This design was run with a modified .lib file in place of the original IHP SG13G2 PDK's. Gate delays, capacitances and power were changed (see the excerpt below), so these are not the results of the original IHP SG13G2. The PDK's .lef, .gds and wire RC files are unchanged.

### config.mk
export PLATFORM = ihp-sg13g2
export DESIGN_NAME = lfsr_4
export DESIGN_NICKNAME = d
export VERILOG_FILES = /design/src/rtl/lfsr_4_pkg.sv /design/src/rtl/lfsr_4.sv
export SDC_FILE = /design/constraint.sdc
export NUM_CORES = 1
export LEC_CHECK = 0
export ABC_AREA = 1
export BUFFER_PORTS_ARGS = -buffer_cell sg13g2_buf_2
export CAP_MARGIN = 10
export CORE_AREA = 18 18 81 84
export CTS_BUF_LIST = sg13g2_buf_2 sg13g2_buf_4 sg13g2_buf_8
export CTS_CLUSTER_SIZE = 7
export DETAILED_ROUTE_END_ITERATION = 16
export DIE_AREA = 0 0 99 102
export LIB_FILES = /design/modified/sg13g2_stdcell_typ_1p20V_25C.lib
export PLACE_DENSITY = 0.3
export SYNTH_ARGS = -nofsm -noshare
export SYNTH_HDL_FRONTEND = slang
export SYNTH_SLANG_ARGS = --single-unit
### constraint.sdc
create_clock -name clk -period 0.8 [get_ports clk]
set_input_delay 0.08 -clock clk [delete_from_list [all_inputs] [get_ports clk]]
set_output_delay 0.08 -clock clk [all_outputs]
set_load 0.01 [all_outputs]
### src/rtl/lfsr_4_pkg.sv
// -----------------------------------------------------------------------------
// lfsr_4_pkg
// Shared constants for the 4-bit Fibonacci LFSR (polynomial x^4 + x^3 + 1).
//   DEFAULT_SEED : reset value used when no SEED override is given
//   TAP_HI/TAP_LO: bit positions XORed to form the feedback bit
//   SAFE_SEED    : nonzero value substituted for an all-zero seed or state
//   safe_seed()  : maps a requested seed onto a legal (nonzero) one
// -----------------------------------------------------------------------------
package lfsr_4_pkg;

  localparam logic [3:0] DEFAULT_SEED = 4'b0001;
  localparam int         TAP_HI       = 3;
  localparam int         TAP_LO       = 2;
  localparam logic [3:0] SAFE_SEED    = 4'b0001;

  // All-zero is the lock-up state of an XOR LFSR, so it is never a legal seed.
  function automatic logic [3:0] safe_seed(input logic [3:0] seed);
    return (seed == 4'b0000) ? SAFE_SEED : seed;
  endfunction

endpackage

### src/rtl/lfsr_4.sv
// -----------------------------------------------------------------------------
// lfsr_4
// 4-bit maximal-length Fibonacci LFSR, feedback x^4 + x^3 + 1, period 15.
// Each enabled clock shifts left with lfsr[3]^lfsr[2] entering at bit 0.
//
// Parameters:
//   SEED   : reset value; 4'b0000 is replaced by 4'b0001
// Ports:
//   clk    : single clock, rising edge
//   reset  : synchronous, active-high; loads the seed, overrides enable
//   enable : advance one step per clock when high, hold when low
//   lfsr   : current state, driven straight from the state register
//
// Interface timing: there is no handshake. lfsr is valid on every cycle after
// the first reset edge and changes only on a rising edge where reset=1 or
// enable=1.
// -----------------------------------------------------------------------------
module lfsr_4
  import lfsr_4_pkg::*;
#(
  parameter logic [3:0] SEED = DEFAULT_SEED
) (
  input  logic       clk,
  input  logic       reset,
  input  logic       enable,
  output logic [3:0] lfsr
);

  localparam logic [3:0] RESET_VAL = safe_seed(SEED);

  logic [3:0] r_lfsr;
  logic       w_feedback;
  logic [3:0] w_next;

  assign w_feedback = r_lfsr[TAP_HI] ^ r_lfsr[TAP_LO];

  // An all-zero state (only possible from an unreset power-up) would shift to
  // itself forever; steer it back onto the sequence instead.
  always_comb begin
    w_next = {r_lfsr[2:0], w_feedback};
    if (r_lfsr == 4'b0000) begin
      w_next = SAFE_SEED;
    end
  end

  always_ff @(posedge clk) begin
    if (reset) begin
      r_lfsr <= RESET_VAL;
    end else if (enable) begin
      r_lfsr <= w_next;
    end
  end

  assign lfsr = r_lfsr;

endmodule

### ihp-sg13g2_excerpts/config.mk
# Some lines of ihp-sg13g2/config.mk
# A value set with ?= is a default, which the design's own settings replace.
export DONT_USE_CELLS += \
sg13g2_lgcp_1 \
sg13g2_sighold \
sg13g2_slgcp_1 \
sg13g2_dfrbp_2
export MIN_ROUTING_LAYER    ?= Metal2
export MAX_ROUTING_LAYER    ?= Metal5
### ihp-sg13g2_excerpts/tech.lef
# Some lines of ihp-sg13g2/lef/sg13g2_tech.lef
LAYER Metal2
  TYPE ROUTING ;
  DIRECTION VERTICAL ;
  PITCH 0.48 ;
  WIDTH 0.20 ;
END Metal2
LAYER Metal3
  TYPE ROUTING ;
  DIRECTION HORIZONTAL ;
  PITCH 0.42 ;
  WIDTH 0.20 ;
END Metal3
LAYER Metal4
  TYPE ROUTING ;
  DIRECTION VERTICAL ;
  PITCH 0.48 ;
  WIDTH 0.20 ;
END Metal4
LAYER Metal5
  TYPE ROUTING ;
  DIRECTION HORIZONTAL ;
  PITCH 0.42 ;
  WIDTH 0.20 ;
END Metal5
# Some lines of ihp-sg13g2/lef/sg13g2_stdcell.lef
SITE CoreSite
  CLASS CORE ;
  SIZE 0.48 BY 3.78 ;
END CoreSite
### ihp-sg13g2_excerpts/setRC.tcl
# Some lines of ihp-sg13g2/setRC.tcl
# kohm/um and pF/um, for estimates until the routed wires are extracted.
set_layer_rc -layer Metal2 -resistance 2.53519E-03 -capacitance 1.69121E-04
set_layer_rc -layer Metal3 -resistance 1.54329E-03 -capacitance 1.82832E-04
set_layer_rc -layer Metal4 -resistance 6.31424E-04 -capacitance 1.66454E-04
set_layer_rc -layer Metal5 -resistance 6.84051E-04 -capacitance 8.57431E-05
set_wire_rc -signal -resistance 2.07259E-03 -capacitance 1.73072E-04
set_wire_rc -clock -resistance 2.48603E-03 -capacitance 1.44812E-04
### ihp-sg13g2_excerpts/modified/cells.lib
/* modified .lib: these are not the original PDK's values */
/* An excerpt, not the whole library; the values are the modified ones that the flow read. Cells:
   for some kinds of gate, the type with the most instances after synthesis. It also covers part of
   the worst setup path after synthesis. Some of that path's arcs have their delay table, with only
   the index points near the path's slews and loads. Further tables are examples, with their first
   few index points only. Other cells, attributes and tables are omitted. */
/* /design/modified/sg13g2_stdcell_typ_1p20V_25C.lib (modified) */
library (sg13g2_stdcell_typ_1p20V_25C) {
  delay_model : table_lookup;
  capacitive_load_unit (1,pf);
  leakage_power_unit : "1pW";
  time_unit : "1ns";
  voltage_unit : "1V";
  nom_voltage : 1.2;
  power_lut_template (POWER_7x7ds1) {
    variable_1 : input_transition_time;
    variable_2 : total_output_net_capacitance;
  }
  lu_table_template (TIMING_DELAY_7x7ds1) {
    variable_1 : input_net_transition;
    variable_2 : total_output_net_capacitance;
  }
  power_lut_template (passive_POWER_7x1ds1) {
    variable_1 : input_transition_time;
  }
  cell (sg13g2_buf_1) {
    area : 7.2576;
    cell_leakage_power : 73.9124;
    pin (X) {
      direction : "output";
      function : "A";
      timing () {
        related_pin : "A";
        timing_sense : positive_unate;
        timing_type : combinational;
        cell_rise (TIMING_DELAY_7x7ds1) {
          index_1 ("0.0186, 0.0966");
          index_2 ("0.001, 0.0234, 0.039");
          values ( \
            "0.0357846, 0.0830268, 0.114402", \
            "0.0597415, 0.107444, 0.13887" \
          );
        }
      }
      internal_power () {
        related_pin : "A";
        rise_power (POWER_7x7ds1) {
          index_1 ("0.0186, 0.0966");
          index_2 ("0.001, 0.0234, 0.039");
          values ( \
            "0.0101145, 0.0108402, 0.0108216", \
            "0.0096342, 0.010229, 0.010365" \
          );
        }
      }
    }
    pin (A) {
      direction : "input";
      capacitance : 0.0026029;
    }
  }
  cell (sg13g2_dfrbpq_1) {
    area : 48.9888;
    cell_leakage_power : 326.73;
    pin (Q) {
      direction : "output";
      function : "IQ";
      timing () {
        related_pin : "CLK";
        timing_sense : non_unate;
        timing_type : rising_edge;
        cell_fall (TIMING_DELAY_7x7ds1) {
          index_1 ("0.0186, 0.0966");
          index_2 ("0.001, 0.0234, 0.039");
          values ( \
            "0.151199, 0.204936, 0.238856", \
            "0.188056, 0.241916, 0.275971" \
          );
        }
      }
    }
    pin (CLK) {
      direction : "input";
      capacitance : 0.00390525;
      internal_power () {
        rise_power (passive_POWER_7x1ds1) {
          index_1 ("0.0186, 0.0966, 0.174");
          values ( \
            "0.0133666, 0.0128992, 0.0129311" \
          );
        }
      }
    }
    pin (D) {
      direction : "input";
      capacitance : 0.00200166;
    }
    pin (RESET_B) {
      direction : "input";
      capacitance : 0.00717219;
    }
    ff (IQ,IQN) {
      clear : "RESET_B'";
      clocked_on : "CLK";
      next_state : "D";
    }
  }
  cell (sg13g2_inv_4) {
    area : 10.8864;
    cell_leakage_power : 171.285;
    pin (Y) {
      direction : "output";
      function : "!(A)";
      timing () {
        related_pin : "A";
        timing_sense : negative_unate;
        timing_type : combinational;
        cell_rise (TIMING_DELAY_7x7ds1) {
          index_1 ("0.0186, 0.0966, 0.174");
          index_2 ("0.001, 0.0936");
          values ( \
            "0.0187152, 0.0945388", \
            "0.0347939, 0.142043", \
            "0.0425274, 0.179581" \
          );
        }
      }
    }
    pin (A) {
      direction : "input";
      capacitance : 0.0161584;
    }
  }
  cell (sg13g2_nand2_1) {
    area : 7.2576;
    cell_leakage_power : 61.7467;
    pin (Y) {
      direction : "output";
      function : "!(A*B)";
      timing () {
        related_pin : "A";
        timing_sense : negative_unate;
        timing_type : combinational;
        cell_rise (TIMING_DELAY_7x7ds1) {
          index_1 ("0.0186, 0.0966, 0.174");
          index_2 ("0.001, 0.0234");
          values ( \
            "0.0270344, 0.103364", \
            "0.0520097, 0.15412", \
            "0.0644734, 0.194337" \
          );
        }
      }
    }
    pin (A) {
      direction : "input";
      capacitance : 0.00354969;
    }
    pin (B) {
      direction : "input";
      capacitance : 0.00366309;
    }
  }
  cell (sg13g2_nor2_1) {
    area : 7.2576;
    cell_leakage_power : 43.9495;
    pin (Y) {
      direction : "output";
      function : "!(A+B)";
      timing () {
        related_pin : "A";
        timing_sense : negative_unate;
        timing_type : combinational;
        cell_fall (TIMING_DELAY_7x7ds1) {
          index_1 ("0.0186, 0.0966");
          index_2 ("0.001, 0.0234");
          values ( \
            "0.0246441, 0.0751263", \
            "0.050408, 0.120782" \
          );
        }
      }
      timing () {
        related_pin : "B";
        timing_sense : negative_unate;
        timing_type : combinational;
        cell_rise (TIMING_DELAY_7x7ds1) {
          index_1 ("0.0186, 0.0966");
          index_2 ("0.001, 0.0234");
          values ( \
            "0.0347348, 0.164526", \
            "0.0571519, 0.199124" \
          );
        }
      }
      internal_power () {
        related_pin : "B";
        rise_power (POWER_7x7ds1) {
          index_1 ("0.0186, 0.0966, 0.174");
          index_2 ("0.001, 0.0234, 0.039");
          values ( \
            "0.00208262, 0.00247215, 0.00247449", \
            "0.00200484, 0.002236, 0.00226911", \
            "0.00214851, 0.00221537, 0.00223312" \
          );
        }
      }
    }
    pin (A) {
      direction : "input";
      capacitance : 0.00310149;
    }
    pin (B) {
      direction : "input";
      capacitance : 0.00297744;
    }
  }
  cell (sg13g2_or2_1) {
    area : 9.072;
    cell_leakage_power : 99.9586;
    pin (X) {
      direction : "output";
      function : "(A+B)";
      timing () {
        related_pin : "A";
        timing_sense : positive_unate;
        timing_type : combinational;
        cell_fall (TIMING_DELAY_7x7ds1) {
          index_1 ("0.0186, 0.0966");
          index_2 ("0.001, 0.0234");
          values ( \
            "0.0695462, 0.118032", \
            "0.091566, 0.140669" \
          );
        }
      }
    }
    pin (A) {
      direction : "input";
      capacitance : 0.00261688;
    }
    pin (B) {
      direction : "input";
      capacitance : 0.00243495;
    }
  }
  cell (sg13g2_tiehi) {
    area : 7.2576;
    cell_leakage_power : 52.2595;
    pin (L_HI) {
      direction : "output";
      function : "1";
    }
  }
}
(results with the modified .lib)
=== Yosys cells after proc, flatten, opt, wreduce, memory -nomap -nowiden ===
Cells that the tools add are included.

* Flip-flop bits (word level): 4
* Input bits: 3
* Word-level logic and storage cells: 4

* Muxes and demuxes: 1
* Bitwise logic cells: 1
* Reduce and logical (&&, ||, !) cells: 1

{| class="wikitable"
|+ Operators by type and width
! cell !! count
|-
| $logic_not A4 Y1 || 1
|-
| $mux W4 || 1
|-
| $xor A1 B1 Y1 || 1
|}

=== Longest topological paths before layout ===
* Depth after elaboration: 2
* Depth in mapped cells: 4
* Mapped depth without buffers: 4

=== Worst setup path after synthesis ===
OpenSTA, ideal clock, no wires.

* Kind: flip-flop to flip-flop
* Start point: register r_lfsr[3], in the netlist lfsr[3]
* End point: register r_lfsr[0], in the netlist lfsr[0]
* Arrival time: 0.425 ns
* Path slack: 0.260 ns
* Stages on the path, launching flop included: 5
* Path buffers: 0
* Period minus slack after synthesis: 0.540 ns
* Cell sequence: dfrbpq_1 or2_1 nor2_1 nor2_1 or2_1

* Word-level cells in the longest chain between the ends: 2
* Elaborated cells between the ends (all ways): 3
* Those cells by class: 1 x mux; 1 x bitwise; 1 x reduce/logical

{| class="wikitable"
|+ Ends and longest elaborated chain
! what !! line !! source
|-
| start: declaration || lfsr_4.sv:31 || <nowiki>logic [3:0] r_lfsr;</nowiki>
|-
| start signal: assignment || lfsr_4.sv:50 || <nowiki>r_lfsr <= w_next;</nowiki>
|-
| $logic_not A4 Y1 / $xor A1 B1 Y1 (equally long branches) || lfsr_4.sv:41, lfsr_4.sv:35 ||
|-
| $mux W4 * || lfsr_4.sv:41 || <nowiki>if (r_lfsr == 4'b0000) begin</nowiki>
|}

Every way passes the cells marked *; elsewhere a longest branch is shown, timed or not.
A chain may end at the register's enable or synchronous reset.

=== Final worst setup path ===
* Start point: register r_lfsr[2], in the netlist lfsr[2]
* End point: register r_lfsr[0], in the netlist lfsr[0]

Same word-level chain as after synthesis.

=== Use of the excerpt's cells after synthesis ===
{| class="wikitable"
|+ Cells by type
! library cell !! count !! area of all instances (µm²)
|-
| nor2_1 || 9 || 65.3
|-
| dfrbpq_1 || 4 || 196.0
|-
| buf_1 || 3 || 21.8
|-
| nand2_1 || 3 || 21.8
|-
| or2_1 || 2 || 18.1
|-
| inv_4 || 1 || 10.9
|-
| tiehi || 1 || 7.3
|-
| other types (2) || 4 || 36.3
|-
| total || 27 || 377.4
|}

=== Cell delays on the worst setup path before layout ===
OpenSTA, ideal clock, no wires.

* Kind: flip-flop to flip-flop
* Clock arrival at the launching flip-flop: 0.0000 ns

{| class="wikitable"
|+ Arc by arc
! library cell !! pins !! transitions !! slew at the input (ns) !! fanout !! load (pF) !! cell delay (ns)
|-
| dfrbpq_1 || CLK->Q || rise->fall || 0.0000 || 4 || 0.0190 || 0.1856
|-
| or2_1 || A->X || fall->fall || 0.0648 || 1 || 0.0029 || 0.0868
|-
| nor2_1 || B->Y || fall->rise || 0.0212 || 1 || 0.0031 || 0.0475
|-
| nor2_1 || A->Y || rise->fall || 0.0440 || 1 || 0.0024 || 0.0365
|-
| or2_1 || B->X || fall->fall || 0.0231 || 1 || 0.0020 || 0.0681
|}

* Arrival time: 0.4246 ns
* Data required time: 0.6850 ns
* Path slack: 0.2604 ns

(results with the modified .lib)
==> flow_summary_export.csv <==
group,metric,value,unit
run_status,status,"complete, no violations",
hold_path,hold_end,"lfsr[1]",
timing,report.final.slew_viol_count,0,
worst_setup_path,cp_max_fo,5,
worst_setup_path,critPathBufInv,0,
worst_setup_path,reg2reg_to,"lfsr[0]",
cts,clock_sinks,4,
routing,dr.pass1.iters,2,
yosys,yosys.area.top_type,"dfrbpq_1",
die,start_util,0.09412,
die,rows,17,
layout,antenna_cells,0,
layout,most-common-layout-cells,"nor2_1 (9), buf_2 (9), dfrbpq_1 (4), tiehi (4)",
placed_design,placed_area,431.8,sq um
cts,cts-root-buf,"buf_2",
hold_path,worstHoldStart,"reset",
hold_path,hold_depth,2,
timing,fin_tns_setup,0,ns
layout,design_area,459.0,sq um
routing,remaining_drc_errors,0,
yosys,seq_area_frac_synth,0.5192,
worst_setup_path,crit_arrival,0.55,ns
cts,cts_setup_buffers,0,
timing,hold_viol,0,
timing,finalCriticalPeriod,0.5625,ns
yosys,syn_inst,27,
layout,finish.utilization,0.1145,
worst_setup_path,worstPathRequired,0.79,ns
routing,detail_route.wl_per_cell,18.36,microns
layout,multi_input_area,141.5,sq um
routing,wl_metal4,0,microns
worst_setup_path,crit_top_cell,"nand2_1",
cts,insertion_delay,0.10,ns
timing,clock-skew-final,0.001508,ns
layout,finalNetCount,41,
worst_setup_path,r2r-start,"lfsr[2]",
worst_setup_path,end_kind,"flop",
worst_setup_path,cp_slowest_cell,"dfrbpq_1",
timing,max_freq,1778,MHz
timing,fin_crit_sh,0.7032,
cts,cts_buffers,3,
timing,drv_fanout,0,
yosys,yosys-top-cells-area,"dfrbpq_1 (52%), nor2_1 (17%), nor3_1 (7.2%)",
worst_setup_path,r2r_slack,0.24,ns
die,coreArea,0.004010,sq mm
layout,n_fill_cell,323,
grt,grt_overflow,0,
grt,grt_max_degree,6,
power,p_per_area,1307,mW/mm^2
die,taps,0,
placed_design,post-place-cells,33,
layout,largest_reg_flops,4,
cts,post_cts_resized,0,
yosys,synth_cell_types,9,
grt,grt_antenna_before_repair,0,
yosys,ys_ff_latch,4,
routing,vias_per_cell,4.389,
die,die_h,102,microns
timing,hold_ws,0.1047,ns
power,cellLeakagePower,195.7,nW
routing,ant_nets,0,
power,ir_drop,1.916,mV
power,p_total,0.5998,mW
worst_setup_path,crit_chain,"nand2_1 -> nand2_1 -> nor2_1 -> or2_1",
layout,final_cells,36,
timing,tightestPinTransition,0.09501,ns
worst_setup_path,worstSetupStartpointType,"flop",
die,dieArea,0.01010,sq mm
die,die_w,99,microns
die,ios,7,
timing,grt_setup_unrepaired,"no",
flow_run,maxCapViolations,0,
worst_setup_path,r2r.worst_path.cells,4,
layout,seqCellArea,196.0,sq um
worst_setup_path,crit_path_max_incr_delay,0.22,ns
layout,area_delta_synth_final,21.63,%
hold_path,hold_class,"input pin to flop",
yosys,synth_top_area_share,0.5192,
grt,grt_pass1_vias,174,
placed_design,portBuffers,6,
routing,routed-wl-metal3,309,microns
timing,postLayoutSetupSlackWorst,0.2375,ns
routing,drt_iter0_drc,6,
routing,wl,661,microns
cts,cts_tree,"done",
placed_design,place_congestion,0.4355,
yosys,synth_warnings,1,
cts,clk_path_buf_depth,2,
yosys,synth_area,377.4,sq um
worst_setup_path,worst_path_dominant_cell_family,"simple AND/OR/NAND/NOR gates",
placed_design,hpwlAfterDp,527.6,microns
timing,max-slew-margin-rel,0.9621,
cts,cts_hold_buf,0,
worst_setup_path,crit_type,"flop to flop",
grt,track_usage,0.01095,
routing,vias,158,
cts,cts.reportedPaths.clkPinSlew,0.03,ns
timing,setup_viol,0,
layout,drive_gt1_frac,0.2778,
placed_design,post-place-ws,0.2325,ns
routing,wl_metal2,352,microns
yosys,syn_avg_cell_area,13.98,sq um
grt,grt_pass1_wl,1.101,mm
cts,h-tree-depth,1,
[worst max-delay path by stage]
stage | to | cells after the start | startpoint
6_report | lfsr[0] | 4 | lfsr[2]
5_1_grt | lfsr[0] | 4 | lfsr[2]
4_1_cts | lfsr[0] | 4 | lfsr[2]
3_5_place_dp | lfsr[0] | 4 | lfsr[2]
3_3_place_gp | lfsr[0] | 4 | lfsr[2]
2_1_floorplan | lfsr[0] | 4 | lfsr[3]
[power by group]
group          internal, mW  total (mW)  switching, mW
registers             0.343       0.353        0.00944
logic                0.0294      0.0537         0.0242
clock network         0.130       0.193         0.0628
total                 0.503       0.600         0.0965
[Yosys cell counts (all sizes together)]
master  instances
tiehi           1
buf             3
nor3            3
nand2           3
or2             2
dfrbpq          4
nor2            9
inv             1
nand2b          1
[kinds of logic (layout without fill, tap and decap cells)]
family / count (synthesis) / count (layout) / share of synthesized area
other: 1 / 4 / 0.01923
buffers and inverters: 4 / 10 / 0.08654
and+or+nand+nor: 18 / 18 / 0.3750
DFF: 4 / 4 / 0.5192
[area by class of cell]
cell class | count | area share
inverter | 1 | 0.02372
clock buffer | 3 | 0.05929
timing repair buffer | 6 | 0.1186
multi-input combinational | 18 | 0.3083
sequential | 4 | 0.4269
tie | 4 | 0.06324
[metal layers]
metal / up-vias / track usage / share of wire
Metal3: 0 / 0.01784 / 0.47
Metal4: 0 / 0 / 0
Metal5: - / 0 / 0
Metal2: 59 / 0.02680 / 0.53
Metal1: 99 / - / -
No activity file was read; power rests on OpenSTA's default activity.
